[src/rtl/cvp_mem_if_if.sv]
// cvp_mem_if_if: core-side and memory-side signals of the CVP14 memory bridge.
// master = environment (core + memory), slave = bridge.
interface cvp_mem_if_if;
  logic [15:0] Addr;
  logic        RD;
  logic        WR;
  logic [15:0] DataOut;
  logic [15:0] DataIn;
  logic        RdValid;
  logic        Stall;
  logic [15:0] MemAddr;
  logic [15:0] MemWData;
  logic [15:0] MemRData;
  logic        MemReq;
  logic        MemWE;
  logic        MemAck;
  logic        MemErr;

  modport master (
    output Addr, RD, WR, DataOut,
    output MemRData, MemAck,
    input  DataIn, RdValid, Stall,
    input  MemAddr, MemWData,
    input  MemReq, MemWE, MemErr
  );

  modport slave (
    input  Addr, RD, WR, DataOut,
    input  MemRData, MemAck,
    output DataIn, RdValid, Stall,
    output MemAddr, MemWData,
    output MemReq, MemWE, MemErr
  );
endinterface

[src/rtl/cvp_mem_if.sv]
// cvp_mem_if: CVP14 core bus to req/ack external memory bridge.
// Posted writes drain ahead of a single outstanding read.
module cvp_mem_if #(
  parameter int WDEPTH  = 4,
  parameter int TIMEOUT = 255
) (
  input logic         Clk1,
  input logic         Reset,
  cvp_mem_if_if.slave bus
);
  localparam int PW = $clog2(WDEPTH);
  localparam logic [PW:0]   FULL_CNT = (PW+1)'(WDEPTH);
  localparam logic [PW:0]   ONE_C    = (PW+1)'(1);
  localparam logic [PW-1:0] ONE_P    = PW'(1);
  localparam logic [7:0]    TO_CNT   = 8'(TIMEOUT);

  typedef enum logic [2:0] {
    IDLE, WRITE, READ, RESP, ERR
  } state_e;

  state_e        state_q, state_d;
  logic [15:0]   waddr_q [WDEPTH];
  logic [15:0]   wdata_q [WDEPTH];
  logic [PW-1:0] wptr_q, rptr_q;
  logic [PW:0]   cnt_q;
  logic [15:0]   raddr_q;
  logic          rd_pend_q;
  logic [15:0]   rdata_q;
  logic          err_q, err_d;
  logic [7:0]    to_q, to_d;

  logic        full, empty, stall;
  logic        push, take_rd, pop;
  logic        rsp_ld, rsp_done, to_hit;
  logic        mem_req, mem_we;
  logic [15:0] mem_addr, mem_wdata;

  assign full    = (cnt_q == FULL_CNT);
  assign empty   = (cnt_q == '0);
  assign stall   = full | rd_pend_q | err_q;
  assign push    = bus.WR & ~stall;
  assign take_rd = bus.RD & ~stall;
  assign to_hit  = ((to_q + 8'd1) == TO_CNT);

  always_comb begin
    state_d   = state_q;
    to_d      = to_q;
    err_d     = err_q;
    pop       = 1'b0;
    rsp_ld    = 1'b0;
    rsp_done  = 1'b0;
    mem_req   = 1'b0;
    mem_we    = 1'b0;
    mem_addr  = '0;
    mem_wdata = '0;
    unique case (state_q)
      IDLE: begin
        to_d = '0;
        if (!empty)         state_d = WRITE;
        else if (rd_pend_q) state_d = READ;
      end
      WRITE: begin
        mem_req   = 1'b1;
        mem_we    = 1'b1;
        mem_addr  = waddr_q[rptr_q];
        mem_wdata = wdata_q[rptr_q];
        if (bus.MemAck) begin
          pop     = 1'b1;
          state_d = IDLE;
        end else if (to_hit) begin
          err_d   = 1'b1;
          state_d = ERR;
        end else begin
          to_d = to_q + 8'd1;
        end
      end
      READ: begin
        mem_req  = 1'b1;
        mem_addr = raddr_q;
        if (bus.MemAck) begin
          rsp_ld  = 1'b1;
          state_d = RESP;
        end else if (to_hit) begin
          err_d   = 1'b1;
          state_d = ERR;
        end else begin
          to_d = to_q + 8'd1;
        end
      end
      RESP: begin
        rsp_done = 1'b1;
        state_d  = IDLE;
      end
      ERR: state_d = ERR;
      default: state_d = IDLE;
    endcase
  end

  always_ff @(posedge Clk1 or negedge Reset) begin
    if (!Reset) begin
      state_q   <= IDLE;
      to_q      <= '0;
      err_q     <= 1'b0;
      wptr_q    <= '0;
      rptr_q    <= '0;
      cnt_q     <= '0;
      raddr_q   <= '0;
      rd_pend_q <= 1'b0;
      rdata_q   <= '0;
      for (int i = 0; i < WDEPTH; i++) begin
        waddr_q[i] <= '0;
        wdata_q[i] <= '0;
      end
    end else begin
      state_q <= state_d;
      to_q    <= to_d;
      err_q   <= err_d;
      if (push) begin
        waddr_q[wptr_q] <= bus.Addr;
        wdata_q[wptr_q] <= bus.DataOut;
        wptr_q          <= wptr_q + ONE_P;
      end
      if (pop) rptr_q <= rptr_q + ONE_P;
      case ({push, pop})
        2'b10:   cnt_q <= cnt_q + ONE_C;
        2'b01:   cnt_q <= cnt_q - ONE_C;
        default: cnt_q <= cnt_q;
      endcase
      // read latched with a same-cycle write is serviced after it
      if (take_rd) begin
        raddr_q   <= bus.Addr;
        rd_pend_q <= 1'b1;
      end else if (rsp_done) begin
        rd_pend_q <= 1'b0;
      end
      if (rsp_ld) rdata_q <= bus.MemRData;
    end
  end

  assign bus.DataIn   = rdata_q;
  assign bus.RdValid  = rsp_done;
  assign bus.Stall    = stall;
  assign bus.MemAddr  = mem_addr;
  assign bus.MemWData = mem_wdata;
  assign bus.MemReq   = mem_req;
  assign bus.MemWE    = mem_we;
  assign bus.MemErr   = err_q;
endmodule
[src/flat_wrapper.sv]
// flat-port wrapper written by rule: the top's interface ports become plain ports
module cvp_mem_if_flat 
#(
  parameter int WDEPTH  = 4,
  parameter int TIMEOUT = 255
)
  (Clk1, Reset, bus_Addr, bus_RD, bus_WR, bus_DataOut, bus_MemRData, bus_MemAck, bus_DataIn, bus_RdValid, bus_Stall, bus_MemAddr, bus_MemWData, bus_MemReq, bus_MemWE, bus_MemErr);
  cvp_mem_if_if bus_i ();
  input logic Clk1;
  input logic Reset;
  input wire logic [$bits(bus_i.Addr)-1:0] bus_Addr;
  input wire logic [$bits(bus_i.RD)-1:0] bus_RD;
  input wire logic [$bits(bus_i.WR)-1:0] bus_WR;
  input wire logic [$bits(bus_i.DataOut)-1:0] bus_DataOut;
  input wire logic [$bits(bus_i.MemRData)-1:0] bus_MemRData;
  input wire logic [$bits(bus_i.MemAck)-1:0] bus_MemAck;
  output wire logic [$bits(bus_i.DataIn)-1:0] bus_DataIn;
  output wire logic [$bits(bus_i.RdValid)-1:0] bus_RdValid;
  output wire logic [$bits(bus_i.Stall)-1:0] bus_Stall;
  output wire logic [$bits(bus_i.MemAddr)-1:0] bus_MemAddr;
  output wire logic [$bits(bus_i.MemWData)-1:0] bus_MemWData;
  output wire logic [$bits(bus_i.MemReq)-1:0] bus_MemReq;
  output wire logic [$bits(bus_i.MemWE)-1:0] bus_MemWE;
  output wire logic [$bits(bus_i.MemErr)-1:0] bus_MemErr;
  assign bus_i.Addr = bus_Addr;
  assign bus_i.RD = bus_RD;
  assign bus_i.WR = bus_WR;
  assign bus_i.DataOut = bus_DataOut;
  assign bus_i.MemRData = bus_MemRData;
  assign bus_i.MemAck = bus_MemAck;
  assign bus_DataIn = bus_i.DataIn;
  assign bus_RdValid = bus_i.RdValid;
  assign bus_Stall = bus_i.Stall;
  assign bus_MemAddr = bus_i.MemAddr;
  assign bus_MemWData = bus_i.MemWData;
  assign bus_MemReq = bus_i.MemReq;
  assign bus_MemWE = bus_i.MemWE;
  assign bus_MemErr = bus_i.MemErr;
  cvp_mem_if #(.WDEPTH(WDEPTH), .TIMEOUT(TIMEOUT)) u_core (.Clk1(Clk1), .Reset(Reset), .bus(bus_i));
endmodule
[config.mk]
export PLATFORM = asap7
export DESIGN_NAME = cvp_mem_if_flat
export DESIGN_NICKNAME = d
export VERILOG_FILES = /design/src/rtl/cvp_mem_if_if.sv /design/src/rtl/cvp_mem_if.sv /design/src/flat_wrapper.sv
export SDC_FILE = /design/constraint.sdc
export NUM_CORES = 1
export LEC_CHECK = 0
export BUFFER_PORTS_ARGS = -buffer_cell BUFx2_ASAP7_75t_R
export CAP_MARGIN = 10
export CORE_MARGIN = 2
export CORE_UTILIZATION = 35
export CORNER = BC
export DETAILED_ROUTE_END_ITERATION = 6
export GPL_ROUTABILITY_DRIVEN = 1
export GPL_TIMING_DRIVEN = 0
export MAX_ROUTING_LAYER = M5
export SYNTH_ARGS = -nofsm -noshare
export SYNTH_HDL_FRONTEND = slang
export SYNTH_SLANG_ARGS = --single-unit
[constraint.sdc]
# times in ps, capacitances in fF
create_clock -name Clk1 -period 240 [get_ports Clk1]
set_clock_uncertainty 15 [all_clocks]
set_input_delay 48 -clock Clk1 [delete_from_list [all_inputs] [get_ports Clk1]]
set_output_delay 48 -clock Clk1 [all_outputs]
set_load 0.5 [all_outputs]
# Word level (Yosys, flattened, before mapping)
# Index checks and enable logic that the tools add are counted.
# totals
ram_bits	0
output_inout_bits	53
rom_bits	0
memories	0
wordCells	83
latchBits	0
input_bits	53
register_bits	180
# op_classes
shifts	0
add_sub_neg	5
n_bitwise	8
n_eq_ne	11
muxes	30
n_reduce_logical	9
multipliers	0
order_cmp	3
div	0
# ops
operator	count
$bwmux W64	2
$mux W16	6
$bmux W16 S2	2
$demux W16 S2	1
$pmux W16 S2	1
$mux W8	2
$pmux W8 S2	1
$mux W3	5
$pmux W3 S4	1
$add A8 B1 Y8 const B	1
$eq A8 B8 Y1 const B	1
$mux W1	8
$eq A3 B2 Y1 const B	2
$eq A3 B3 Y1 const B	2
$ge A3 B3 Y1 const B	2
$logic_not A3 Y1	2
$not A2 Y3	2
$pmux W3 S2	1
$reduce_and A3 Y1	2
$reduce_bool A2 Y1	3
$add A2 B1 Y2 const B	2
$ne A2 B2 Y1 const B	2
$add A3 B1 Y3 const B	1
$eq A3 B1 Y1 const B	1
10 further kinds	13

# Depth between registers and ports, before layout
# Gate-level depths: netlist of the first run.
# logic_depth
word_depth	7
mapped_depth	7
depth_no_buf	6

# Worst setup path after synthesis of the first run
# OpenSTA, ideal clock, no wires.
# synth_timing
kind	register to output
start	register u_core.rptr_q[0]
end	output bus_MemWData[15]
t_arrival_ps	156.9
t_required_ps	177.0
n_path_buf	3
setup_slack_ps	20.1
path_stages_with_launch	7
cell_sequence	DFFASRHQNx1 > BUFx2 > BUFx2 > BUFx2 > NAND2x1 > OA211x2 > OA21x2
# synth_via
elab_chain_cells	5
# synth_lines
item	line_no	rtl
start: declaration	cvp_mem_if.sv:24	logic [PW-1:0] wptr_q, rptr_q;
start signal: assignment	cvp_mem_if.sv:123	if (pop) rptr_q <= rptr_q + ONE_P;
$not A2 Y3 (not written as such)	cvp_mem_if.sv:66	mem_wdata = wdata_q[rptr_q];
$bmux W16 S2	cvp_mem_if.sv:66	
$mux W16 (not written as such) (2 in series)	cvp_mem_if.sv:66	
$mux W16	cvp_mem_if.sv:56	unique case (state_q)
end: declaration	flat_wrapper.sv:21	output wire logic [$bits(bus_i.MemWData)-1:0] bus_MemWData;
# No other way between the ends. The select of a mux whose other input is x is not followed.

# Final worst setup path of the first run
# layout_timing
start	register u_core.rptr_q[0]
end	output bus_MemWData[2]
# Same word-level chain as after synthesis.

==> key figures, run 1 <==
Status
  – Status: complete, but fails checks
  – Failing checks: negative setup slack

Worst hold path
  – Worst Hold Class: in2async

Detailed routing
  – Final WL: 3280 µm
  – Post-route DRC: 0
  – Detailed Routing Iterations Pass 1: 4
  – WL per Instance: 2.20 µm
  – ANT nets after route: 0
  – Initial DRC count: 220
  – Vias/cell: 6.54
  – Total number of vias: ~9,800

Clock tree
  – CTS sink cnt: 180
  – Clk buf depth: 2
  – H-tree depth: 4
  – Reg clk slew, reported paths: roughly 15 ps
  – Worst-Skew Late Latency: 65 ps
  – Root Driver: BUFx4
  – TritonCTS clock tree: done
  – Number of buffers created by CTS: 17

Synthesis
  – Seq cells post-synth: 180
  – Ys Warns: 1
  – Sequential area share after synthesis: 51.1%
  – Mapped Cells: 917
  – Leading area contributor after synthesis: DFFASRHQNx1
  – Syn Area/Cell: between 0.1 and 0.15 µm²
  – Area contributors post-synth: DFFASRHQNx1 (51%), AO21x1 (9.6%), NOR2x1 (7.6%)
  – Post-synth design cell area: 133 µm²
  – Share of the synthesized area in the top cell type: 51.1%
  – Post-synthesis cell type count: 32

Critical path
  – Critical Path Source: u_core.rptr_q[0]$_DFFE_PN0P_
  – R2r worst-path depth: 7
  – Crit path max-delay family: buffers and inverters
  – Crit path largest cell delay: roughly 43 ps
  – WP data arrival: roughly 230 ps
  – WP depth: 7
  – CP Buf/Inv Count: 4
  – CP cell instances: BUFx6f -> BUFx12f -> BUFx12f -> NAND2x1 -> OA211x2 -> OA21x2 -> BUFx3
  – Slowest cell on the critical path: DFFASRHQNx1
  – Crit Path Category: reg2out
  – Cell mode on critical path: BUFx12f
  – Worst EP required: 177 ps
  – CP Launch Type: register
  – CP max FO: 10
  – Crit Reg-Reg Startpoint: u_core.bus.MemErr$_DFFE_PN0P_
  – Critical Path End Type: primary output

Power and ir drop
  – LEAKAGE: 86.4 nW
  – Cell Pwr Density: 39,500 nW/µm²
  – Max VDD drop: 9.72 mV

Timing
  – Minimum clock period: between 200 and 300 ps
  – Unrepaired setup endpoints after global routing: yes
  – Setup WS post-layout: -55.9 ps
  – F_max: around 3.4 GHz
  – Tcrit/Tclk final: 123%
  – Worst slew margin: between 60% and 70%
  – Slew @ Worst Pin: 117 ps
  – Final setup violating endpoints: 34
  – Final Hold Violating Endpoints: 0
  – Slew Viols, Final: 0

Layout
  – Share of layout cells above drive strength 1: 37.4%
  – Antenna cells: 0
  – Most frequent cells in the layout: BUFx2 (209), DFFASRHQNx1 (180), TIEHIx1 (180)
  – Area used by multi-input combinational logic: 55.4 µm²
  – Fin nets: 1,392
  – Syn-to-layout area delta: 27.6%
  – Filler cells: 1,977
  – Most common cell after layout, fill and taps aside: BUFx2
  – Core Util, Final: ~46%
  – Register Area: 68.2 µm²
  – Post-route design area: 170 µm²

Floorplanning
  – Die area: 553 µm²
  – Die height: 23.5 µm
  – Starting Density: 35.8%
  – # IOs: 106
  – Die width: 23.5 µm
  – Rows: 71
  – Total core area: ~370 µm²

GRT
  – First-pass GRT wire length: 5060 µm
  – Pin count of the biggest net entering global routing: 57
  – Vias in the first global route: 9,095
  – Overflow after GRT: 0
  – Overall routing resource usage: 9.34%

Placed design
  – HPWL after DPL: approximately 2200 µm
  – RePlAce Congestion: 0.585
  – Dpl cell area: 154 µm²
  – IO Port Bufs: 105

Job
  – Total of max-cap violations: 0
## synth_stat cells
| cell | n |
|---|---|
| NOR2x1 | 116 |
| BUFx3 | 5 |
| AO21x2 | 10 |
| BUFx6f | 9 |
| AOI21x1 | 3 |
| OA21x2 | 50 |
| AO22x1 | 1 |
| AND2x2 | 39 |
| AND3x1 | 13 |
| AO32x1 | 17 |
| NAND2x1 | 82 |
| OR3x1 | 6 |
| OR5x1 | 2 |
| INVx2 | 1 |
| BUFx4f | 1 |
| XNOR2x2 | 7 |
| AND2x4 | 2 |
| NAND3x2 | 2 |
| OAI22x1 | 1 |
| NOR3x1 | 1 |
| OR2x2 | 19 |
| AOI211x1 | 3 |
| AO21x1 | 147 |
| AO221x1 | 1 |
| BUFx12f | 2 |
| INVx1 | 101 |
| XOR2x2 | 2 |
| TIEHIx1 | 1 |
| OA211x2 | 50 |
| DFFASRHQNx1 | 180 |
| BUFx2 | 41 |
| AND3x4 | 2 |
## final timing paths
path / end / slack [ps]
worst max-delay path: bus_MemWData[2] / -56
worst min-delay path: u_core.to_q[3]$_DFFE_PN0P_ / 2
worst max register to register: u_core.waddr_q[14]$_DFFE_PN0P_ / 13
worst min register to register: u_core.to_q[5]$_DFFE_PN0P_ / 31
max in group asynchronous: u_core.raddr_q[9]$_DFFE_PN0P_ / 85
min in group Clk1: u_core.bus.DataIn[0]$_DFFE_PN0P_ / 5
## layout make-up
type                    count  area share (%)
plain buffers              58            4.02
tie cells                 180            4.62
inverters                 102            2.70
repair buffers            223            10.4
well taps                 142            2.43
clock buffers              20            2.39
multi-input cells         576            32.6
clock inverters            11           0.762
flip-flops and latches    180            40.1
repair inverters            1          0.0257
## routing by layer
metal  wire [µm]  up-vias  GRT usage, %
M1             -     3666             -
M2          1370     5556          17.0
M3          1570      475          14.3
M4           243       67          1.92
M5            94        0          1.82
M6             0        0             -
M7             0        -             -
## worst min-delay path, delay by kind of cell
| kind | cells | cell delay (ps) |
|---|---|---|
| buffers and inverters | 4 | 55 |
## flip-flops by register name, indices dropped and copies added, names as in the netlist
signal             cells
u_core.wptr_q          2
u_core.wdata_q        64
u_core.state_q         3
u_core.waddr_q        64
u_core.rd_pend_q       1
u_core.rptr_q          2
u_core.bus.DataIn     16
u_core.bus.MemErr      1
u_core.to_q            8
u_core.raddr_q        16
u_core.cnt_q           3
## power breakdown
part	total [W]	switching, W	internal [W]
registers	0.00235	0.000411	0.00193
clock network	0.000976	0.000465	0.000511
logic	0.00340	0.00145	0.00195
## repair_timing
action	4_1_cts	5_1_grt
hold buffers	100	0
pin swaps	4	4
setup endpoints to repair	36	36
setup buffers	9	5
gates cloned	4	0
endpoints found under the hold margin	184	0
gates resized for setup	71	11
## kinds of logic (layout without fill, tap and decap cells)
group                     Yosys count  after routing  share of synthesized area (%)
AOI/OAI and AO/OA                 283            283                           21.1
xor gates and xnor gates            9              9                           1.08
buffers and inverters             160            415                           7.39
DFF                               180            180                           51.1
other                               1            180                         0.0328
and+or+nand+nor                   284            284                           19.3
## stage by stage
| stage | cells | total power [W] | TNS [ps] | hold WS [ps] | setup WS (ps) |
|---|---|---|---|---|---|
| after global routing | 1493 | 0.00697 | -2059 | 0.765 | -65.2 |
| after detailed placement | 1346 | 0.00547 | -425 | 31.3 | -17.4 |
| after floorplan | 1096 | 0.00477 | 0 | 16.1 | 20.1 |
| after global placement | 1343 | 0.00546 | -10926 | 30.6 | -69.2 |
| after CTS | 1490 | 0.00671 | -1764 | 1.38 | -56.4 |
| final | 1493 | 0.00672 | -1729 | 2.39 | -55.9 |
(Power assumes the default switching activity.)
==> run 2, diff against run 1 <==
--- a/config.mk
+++ b/config.mk
@@ -5,6 +5,7 @@
 export SDC_FILE = /design/constraint.sdc
 export NUM_CORES = 1
 export LEC_CHECK = 0
+export ABC_AREA = 1
 export BUFFER_PORTS_ARGS = -buffer_cell BUFx2_ASAP7_75t_R
 export CAP_MARGIN = 10
 export CORE_MARGIN = 2
@@ -13,7 +14,6 @@
 export DETAILED_ROUTE_END_ITERATION = 6
 export GPL_ROUTABILITY_DRIVEN = 1
 export GPL_TIMING_DRIVEN = 0
-export MAX_ROUTING_LAYER = M5
 export SYNTH_ARGS = -nofsm -noshare
 export SYNTH_HDL_FRONTEND = slang
 export SYNTH_SLANG_ARGS = --single-unit
==> constraint.sdc (replaced) <==
# times in ps, capacitances in fF
create_clock -name Clk1 -period 305 [get_ports Clk1]
set_clock_uncertainty 15 [all_clocks]
set_input_delay 61 -clock Clk1 [delete_from_list [all_inputs] [get_ports Clk1]]
set_output_delay 61 -clock Clk1 [all_outputs]
set_load 0.5 [all_outputs]
==> run 2 against run 1 <==
  * The run now ends clean
  * Register-to-register slack gained 37 ps
  * Via count fell by 0.44%
  * Worst hold slack improved by 1.4 ps
  * First-iteration DRC count down 9.1%
  * Critical path type unchanged
  * Largest power group unchanged
==> key figures, run 2 <==
Status
  – Status: completed

Timing
  – Slew Viols, Final: 0 (unchanged)
  – Slew @ Worst Pin: 156 ps (+39.1 ps)
  – Tcrit/Tclk final: 98.2%
  – Worst slew margin: 51.1% (-12 points)
  – Final setup violating endpoints: 0 (-100%)
  – Final Hold Violating Endpoints: 0 (unchanged)
  – Unrepaired setup endpoints after global routing: yes
  – F_max: 3.34 GHz
  – Minimum clock period: about 300 ps
  – Setup WS post-layout: 5.60 ps (+61.4 ps)

Critical path
  – Crit Reg-Reg Startpoint: u_core.cnt_q[0]$_DFFE_PN0P_
  – CP cell instances: BUFx6f -> BUFx3 -> AO21x1 -> AO32x1 -> BUFx2
  – Slowest cell on the critical path: DFFASRHQNx1
  – Critical Path End Type: primary output
  – CP max FO: 10 (unchanged)
  – WP data arrival: 223 ps (-9 ps)
  – CP Buf/Inv Count: 3 (-1)
  – Crit path to: bus_MemAddr[6]
  – CP Launch Type: register
  – Worst EP required: 229 ps (+52 ps)
  – Reg2reg end: u_core.wdata_q[29]$_DFFE_PN0P_
  – Crit Path Category: reg2out
  – Crit path max-delay family: buffers and inverters
  – Worst reg2reg setup slack: 50 ps (+37 ps)
  – R2r worst-path depth: 8 (+1)
  – Critical Path Source: u_core.rptr_q[0]$_DFFE_PN0P_
  – WP depth: 5 (-2)
  – Crit path largest cell delay: 50 ps (+7 ps)

Clock tree
  – H-tree depth: 4 (unchanged)
  – Reg clk slew, reported paths: 15 ps (about the same)
  – Number of buffers created by CTS: 17 (unchanged)
  – CTS sink cnt: 180 (unchanged)
  – Root Driver: BUFx4
  – Clk buf depth: 2 (unchanged)
  – Worst-Skew Late Latency: 66 ps (about the same)
  – TritonCTS clock tree: done

Floorplanning
  – # IOs: 106 (unchanged)
  – Die width: 23.5 µm (about the same)
  – Starting Density: 35.7% (-0.063 points)
  – Die area: 553 µm² (-0.14%)
  – Total core area: 373 µm² (unchanged)
  – Die height: 23.5 µm (about the same)
  – Rows: 71 (unchanged)

Job
  – Total of max-cap violations: 0 (unchanged)

Placed design
  – RePlAce Congestion: 0.546 (-6.7%)
  – HPWL after DPL: 2270 µm (+1.5%)
  – Worst slack, placed: -3.86 ps (+13.6 ps)
  – IO Port Bufs: 105 (unchanged)

GRT
  – GR peak layer: M2
  – Vias in the first global route: 8,824 (-3.0%)
  – Overflow after GRT: 0 (unchanged)
  – Overall routing resource usage: 7.01% (-2.3 points)
  – First-pass GRT wire length: 4930 µm (-2.5%)
  – Pin count of the biggest net entering global routing: 75 (+32%)
  – M4 global-route usage: 2.32% (+0.39 points)
  – GR Util M2: 17.4% (+0.45 points)
  – M3 Use GR: 13.3% (-0.94 points)

Detailed routing
  – ANT nets after route: 0 (unchanged)
  – Final WL: 3270 µm (-0.46%)
  – WL per Instance: 2.26 µm (+2.9%)
  – Vias/cell: 6.73 (+2.9%)
  – Detailed Routing Iterations Pass 1: 3 (-1)
  – Post-route DRC: 0 (unchanged)
  – Total number of vias: 9,721 (-0.44%)
  – Initial DRC count: 200 (-9.1%)

Layout
  – Antenna cells: 0 (unchanged)
  – Most frequent cells in the layout: AO21x1 (225), DFFASRHQNx1 (180), TIEHIx1 (180)
  – Area used by multi-input combinational logic: 55.0 µm² (-0.71%)
  – Most common cell after layout, fill and taps aside: AO21x1
  – Register Area: 68.2 µm² (unchanged)
  – Share of layout cells above drive strength 1: 23.8% (-14 points)
  – Largest regs: u_core.waddr_q: 64 flops, u_core.wdata_q: 64 flops
  – Syn-to-layout area delta: 23.9%
  – Fin nets: 1,342 (-3.6%)
  – Filler cells: 1,951 (-1.3%)

Synthesis
  – Post-synthesis cell type count: 26 (-19%)
  – Leading area contributor after synthesis: DFFASRHQNx1
  – Main synth FF type: DFFASRHQNx1
  – Top-count cell post-synth: AO21x1
  – Share of the synthesized area in the top cell type: 51.2% (+0.090 points)
  – Ys Warns: 1 (unchanged)
  – Sequential area share after synthesis: 51.2% (+0.090 points)
  – Seq cells post-synth: 180 (unchanged)
  – Async set-reset flop share out of synthesis: 100% (unchanged)
  – Area contributors post-synth: DFFASRHQNx1 (51%), AO21x1 (15%), NOR2x1 (8.3%)
  – Post-synth design cell area: 133 µm² (-0.17%)
  – Top cells by count, synth: AO21x1 (225), DFFASRHQNx1 (180), NOR2x1 (126)
  – Syn Area/Cell: 0.143 µm² (-1.7%)
  – Mapped Cells: 931 (+1.5%)

Power and ir drop
  – LEAKAGE: 85.5 nW (-1.1%)
  – Cell Pwr Density: 18,700 nW/µm² (-53%)
  – Power consumption: 0.00309 W (-54%)
  – Max VDD drop: 5.17 mV (-47%)

Worst hold path
  – Number of cells on the worst hold path: 3
  – Worst Hold Class: in2reg
## run 2: worst min-delay path by stage
stage	from	end
after floorplan	u_core.rd_pend_q$_DFFE_PN0P_	u_core.rd_pend_q$_DFFE_PN0P_
after global placement	u_core.rd_pend_q$_DFFE_PN0P_	u_core.rd_pend_q$_DFFE_PN0P_
after detailed placement	u_core.rd_pend_q$_DFFE_PN0P_	u_core.rd_pend_q$_DFFE_PN0P_
after CTS	bus_MemRData[13]	u_core.bus.DataIn[13]$_DFFE_PN0P_
after global routing	bus_MemRData[11]	u_core.bus.DataIn[11]$_DFFE_PN0P_
final	bus_MemRData[11]	u_core.bus.DataIn[11]$_DFFE_PN0P_
## run 2: worst reg2reg max path, stage by stage (launching register included)
cell and delay (ps):
DFFASRHQNx1 54, AND2x4 24, AOI21x1 18, NAND2x2 17, OR3x1 24, BUFx3 21, BUFx2 34, NAND2x1 17
OA21x2 17
## run 2: area by class of cell
cell class              instances  share of cell area, %
well taps                     142                   2.51
clock inverters                 7                  0.415
clock buffers                  25                   2.93
tie cells                     180                   4.77
flip-flops and latches        180                   41.4
repair buffers                160                   7.58
inverters                     106                   2.90
plain buffers                  62                   4.20
multi-input cells             582                   33.3
## run 2: kinds of logic after synthesis
kind of cell / after synthesis / synth area share (%)
simple gates: 228 / 15.3
buf+inv: 168 / 7.50
xor+xnor: 7 / 0.843
compound gates: 347 / 25.1
other cells: 1 / 0.0328
flops: 180 / 51.2
## run 2: power by group
group / switching (W) / internal [W]
logic: 0.000766 / 0.000702
registers: 0.0000378 / 0.000778
clock network: 0.000351 / 0.000455
total: 0.00115 / 0.00194
## run 2: stage by stage
step	cells	hold slack, ps	instance area [µm²]	util (%)	TNS, ps
final	1444	3.77	165	44.3	0
after global routing	1444	0.0599	165	44.3	-80.8
after CTS	1428	0.591	163	43.7	-2.65
after detailed placement	1359	27.1	153	41.2	-12.9
after global placement	1357	26.6	153	41.0	-823
after floorplan	1110	24.6	141	-	0
## run 2: per-layer routing
layer	vias to the layer above	routed length, µm	share of wire, %
M7	-	0	0
M6	0	0	0
M5	0	59	1.8
M4	50	308	9.4
M3	572	1530	47
M2	5515	1370	42
M1	3584	-	-
## run 2: timing repair
item / CTS / global route
resized for setup: 47 / 23
setup endpoints to repair: 33 / 32
pin swaps: 0 / 1
cloned: 0 / 2
hold buffers: 34 / 9
hold endpoints to repair: 128 / 9
setup buffers: 3 / 5
==> run 3, diff against run 2 <==
--- a/config.mk
+++ b/config.mk
@@ -5,7 +5,6 @@
 export SDC_FILE = /design/constraint.sdc
 export NUM_CORES = 1
 export LEC_CHECK = 0
-export ABC_AREA = 1
 export BUFFER_PORTS_ARGS = -buffer_cell BUFx2_ASAP7_75t_R
 export CAP_MARGIN = 10
 export CORE_MARGIN = 2
==> run 3 against run 2 <==
  * The run now ends with negative setup slack unresolved
  * Global-route usage barely moved
  * Worst setup slack got worse by 9.4 ps
  * Clock-buffer cell count fell by 5
  * Maximum frequency fell by 3.1%
  * Wire length fell by 0.92%
  * Sequential share of layout area fell by 0.19 points
  * Flip-flop and latch count did not move
  * Final area rose by 0.45%
  * Combinational power rose by 77%
  * Clock power fell by 4.5%
  * Worst hold slack improved by 1.8 ps
  * Critical path type unchanged
  * Critical endpoint is now bus_MemAddr[11]
  * Largest cell class unchanged
==> key figures, run 3 (synthesis results as in run 1) <==
Status
  – Status: complete, but fails checks
  – Failing checks: negative setup slack

Floorplanning
  – # IOs: 106 (unchanged)
  – Die width: 23.5 µm (about the same)
  – Rows: 71 (unchanged)
  – Total core area: 373 µm² (unchanged)
  – Die area: 553 µm² (+0.14%)
  – Die height: 23.5 µm (about the same)
  – Starting Density: 35.8% (+0.063 points)

Timing
  – Tcrit/Tclk final: 101% (+3.1 points)
  – F_max: 3.24 GHz (-3.1%)
  – Slew @ Worst Pin: 113 ps (-43.0 ps)
  – Final Hold Violating Endpoints: 0 (unchanged)
  – Setup WS post-layout: -3.83 ps (-9.43 ps)
  – Worst slew margin: 64.6% (+13 points)
  – Hold Worst Slack: 5.56 ps (+1.79 ps)
  – Minimum clock period: 309 ps (+9.43 ps)
  – Slew Viols, Final: 0 (unchanged)
  – Unrepaired setup endpoints after global routing: yes
  – Final setup violating endpoints: 23 (+23)
  – TNS Setup: -33.6 ps (-33.6 ps)

Detailed routing
  – Detailed Routing Iterations Pass 1: 4 (+1)
  – Total number of vias: 9,589 (-1.4%)
  – WL per Instance: 2.25 µm (-0.51%)
  – WL M3: 1560 µm (+2.2%)
  – M2 Wirelength: 1360 µm (-1.0%)
  – DR WL M4: 235 µm (-24%)
  – Vias/cell: 6.67 (-0.95%)
  – Initial DRC count: 258 (+29%)
  – Post-route DRC: 0 (unchanged)
  – ANT nets after route: 0 (unchanged)
  – Final WL: 3240 µm (-0.92%)

Placed design
  – RePlAce Congestion: 0.548 (+0.37%)
  – HPWL after DPL: 2240 µm (-1.5%)
  – Placed instance count: 1,346 (-0.96%)
  – IO Port Bufs: 105 (unchanged)

Critical path
  – Crit Reg-Reg Startpoint: u_core.cnt_q[0]$_DFFE_PN0P_
  – R2r worst-path depth: 7 (-1)
  – CP max FO: 10 (unchanged)
  – Worst EP required: 229 ps (about the same)
  – Slowest cell on the critical path: DFFASRHQNx1
  – CP cell instances: BUFx6f -> BUFx6f -> OR2x2 -> OA211x2 -> INVx1 -> AO32x1 -> BUFx2
  – Critical Path End Type: primary output
  – WP data arrival: 233 ps (+9 ps)
  – Crit path largest cell delay: 43 ps (-7 ps)
  – Cell mode on critical path: BUFx6f
  – CP Launch Type: register
  – Worst reg2reg setup slack: 77 ps (+26 ps)
  – Crit Path Category: reg2out
  – Reg2reg end: u_core.waddr_q[59]$_DFFE_PN0P_

Layout
  – Non-Filler Instances: 1,438 (-0.42%)
  – Share of layout cells above drive strength 1: 34.4% (+11 points)
  – Area used by multi-input combinational logic: 55.4 µm² (+0.61%)
  – Most frequent cells in the layout: DFFASRHQNx1 (180), TIEHIx1 (180), BUFx2 (163)
  – Antenna cells: 0 (unchanged)
  – Syn-to-layout area delta: 24.3%
  – Largest regs: u_core.waddr_q: 64 flops, u_core.wdata_q: 64 flops
  – Register Area: 68.2 µm² (unchanged)
  – Fin nets: 1,337 (-0.37%)
  – Filler cells: 1,963 (+0.62%)

Worst hold path
  – Worst Hold Class: in2reg
  – Hold Crit Endpoint: u_core.bus.DataIn[0]$_DFFE_PN0P_
  – Critical hold path startpoint: bus_MemRData[0]
  – Number of cells on the worst hold path: 3 (unchanged)

Clock tree
  – Root Driver: BUFx4
  – Worst-Skew Late Latency: 65 ps (about the same)
  – Clk buf depth: 2 (unchanged)
  – H-tree depth: 4 (unchanged)
  – Number of buffers created by CTS: 17 (unchanged)
  – TritonCTS clock tree: done
  – CTS sink cnt: 180 (unchanged)
  – Reg clk slew, reported paths: 15 ps (about the same)

GRT
  – Overall routing resource usage: 7.02% (about the same)
  – GR peak layer: M2
  – M4 global-route usage: 1.95% (-0.37 points)
  – Overflow after GRT: 0 (unchanged)
  – GR Util M2: 16.7% (-0.68 points)
  – First-pass GRT wire length: 4950 µm (+0.41%)
  – Pin count of the biggest net entering global routing: 57 (-24%)
  – M3 Use GR: 14.0% (+0.62 points)
  – Vias in the first global route: 8,821 (-0.034%)

Power and ir drop
  – Power consumption: 0.00521 W (+69%)
  – Cell Pwr Density: 31,500 nW/µm² (+68%)
  – Max VDD drop: 7.58 mV (+47%)
  – Net Sw Frac: 34.7% (-2.7 points)
  – LEAKAGE: 83.4 nW (-2.4%)
  – Internal power: 0.00341 W (+76%)
  – Part of the power in registers: 35.5% (+9.1 points)
  – Net Sw Power: 0.00181 W (+57%)
  – Clock power share: 14.8% (-11 points)
  – Logic pwr share: 49.8% (+2.3 points)

Job
  – Total of max-cap violations: 0 (unchanged)
-- run 3: cell type report --
class / instances / share of cell area, %
sequential: 180 / 41.2
multi-input combinational: 576 / 33.4
timing repair buffer: 168 / 8.09
tie: 180 / 4.75
buffer: 58 / 4.10
inverter: 102 / 2.74
tap: 142 / 2.50
clock buffer: 20 / 2.45
clock inverter: 11 / 0.783
timing repair inverter: 1 / 0.0264
-- run 3: per-stage QoR --
stage / utilization (%) / area (µm²) / setup WS (ps)
detailed placement: 41.3 / 154 / 34.6
global route: 44.5 / 166 / -13.1
CTS: 44.4 / 165 / -4.26
finish: 44.5 / 166 / -3.83
floorplan: - / 141 / 72.1
global placement: 41.1 / 153 / -17.1
-- run 3: how the worst max path moves through the flow --
| stage | from | to | slack, ps | cells after the start |
|---|---|---|---|---|
| finish | u_core.rptr_q[0]$_DFFE_PN0P_ | bus_MemAddr[11] | -4 | 7 |
| floorplan | u_core.rptr_q[0]$_DFFE_PN0P_ | bus_MemWData[15] | 72 | 6 |
| detailed placement | u_core.rptr_q[0]$_DFFE_PN0P_ | bus_MemWData[15] | 35 | 7 |
| global route | u_core.rptr_q[0]$_DFFE_PN0P_ | bus_MemAddr[9] | -13 | 7 |
| global placement | Reset | u_core.wdata_q[36]$_DFFE_PN0P_ | -17 | 1 |
| CTS | u_core.rptr_q[0]$_DFFE_PN0P_ | bus_MemAddr[9] | -4 | 7 |
-- run 3: power by group through the flow --
stage,registers (W),logic [W],clock network [W]
floorplan,0.00185,0.00191,0
global placement,0.00188,0.00241,0
detailed placement,0.00188,0.00243,0
CTS,0.00185,0.00259,0.000779
global route,0.00187,0.00273,0.000805
finish,0.00185,0.00260,0.000770
-- run 3: routing by layer --
metal  up-vias  part of all wire (%)
M2        5504                    42
M3         459                    48
M4          70                   7.3
M1        3556                     -
M6           0                     0
M7           -                     0
M5           0                   2.5
-- run 3: worst max-delay path, delay by kind of cell (launching register included) --
| family | cells | cell delay [ps] |
|---|---|---|
| simple gates | 1 | 17 |
| buf+inv | 4 | 59 |
| compound gates | 2 | 44 |
| flops | 1 | 43 |
-- run 3: timing repair --
action / in CTS / in global routing
endpoints found under the hold margin: 165 / 0
setup buffers: 5 / 2
hold buffers: 51 / 0
pin swaps: 1 / 1
gates cloned: 3 / 0
setup endpoints to repair: 33 / 32
gates resized for setup: 60 / 8
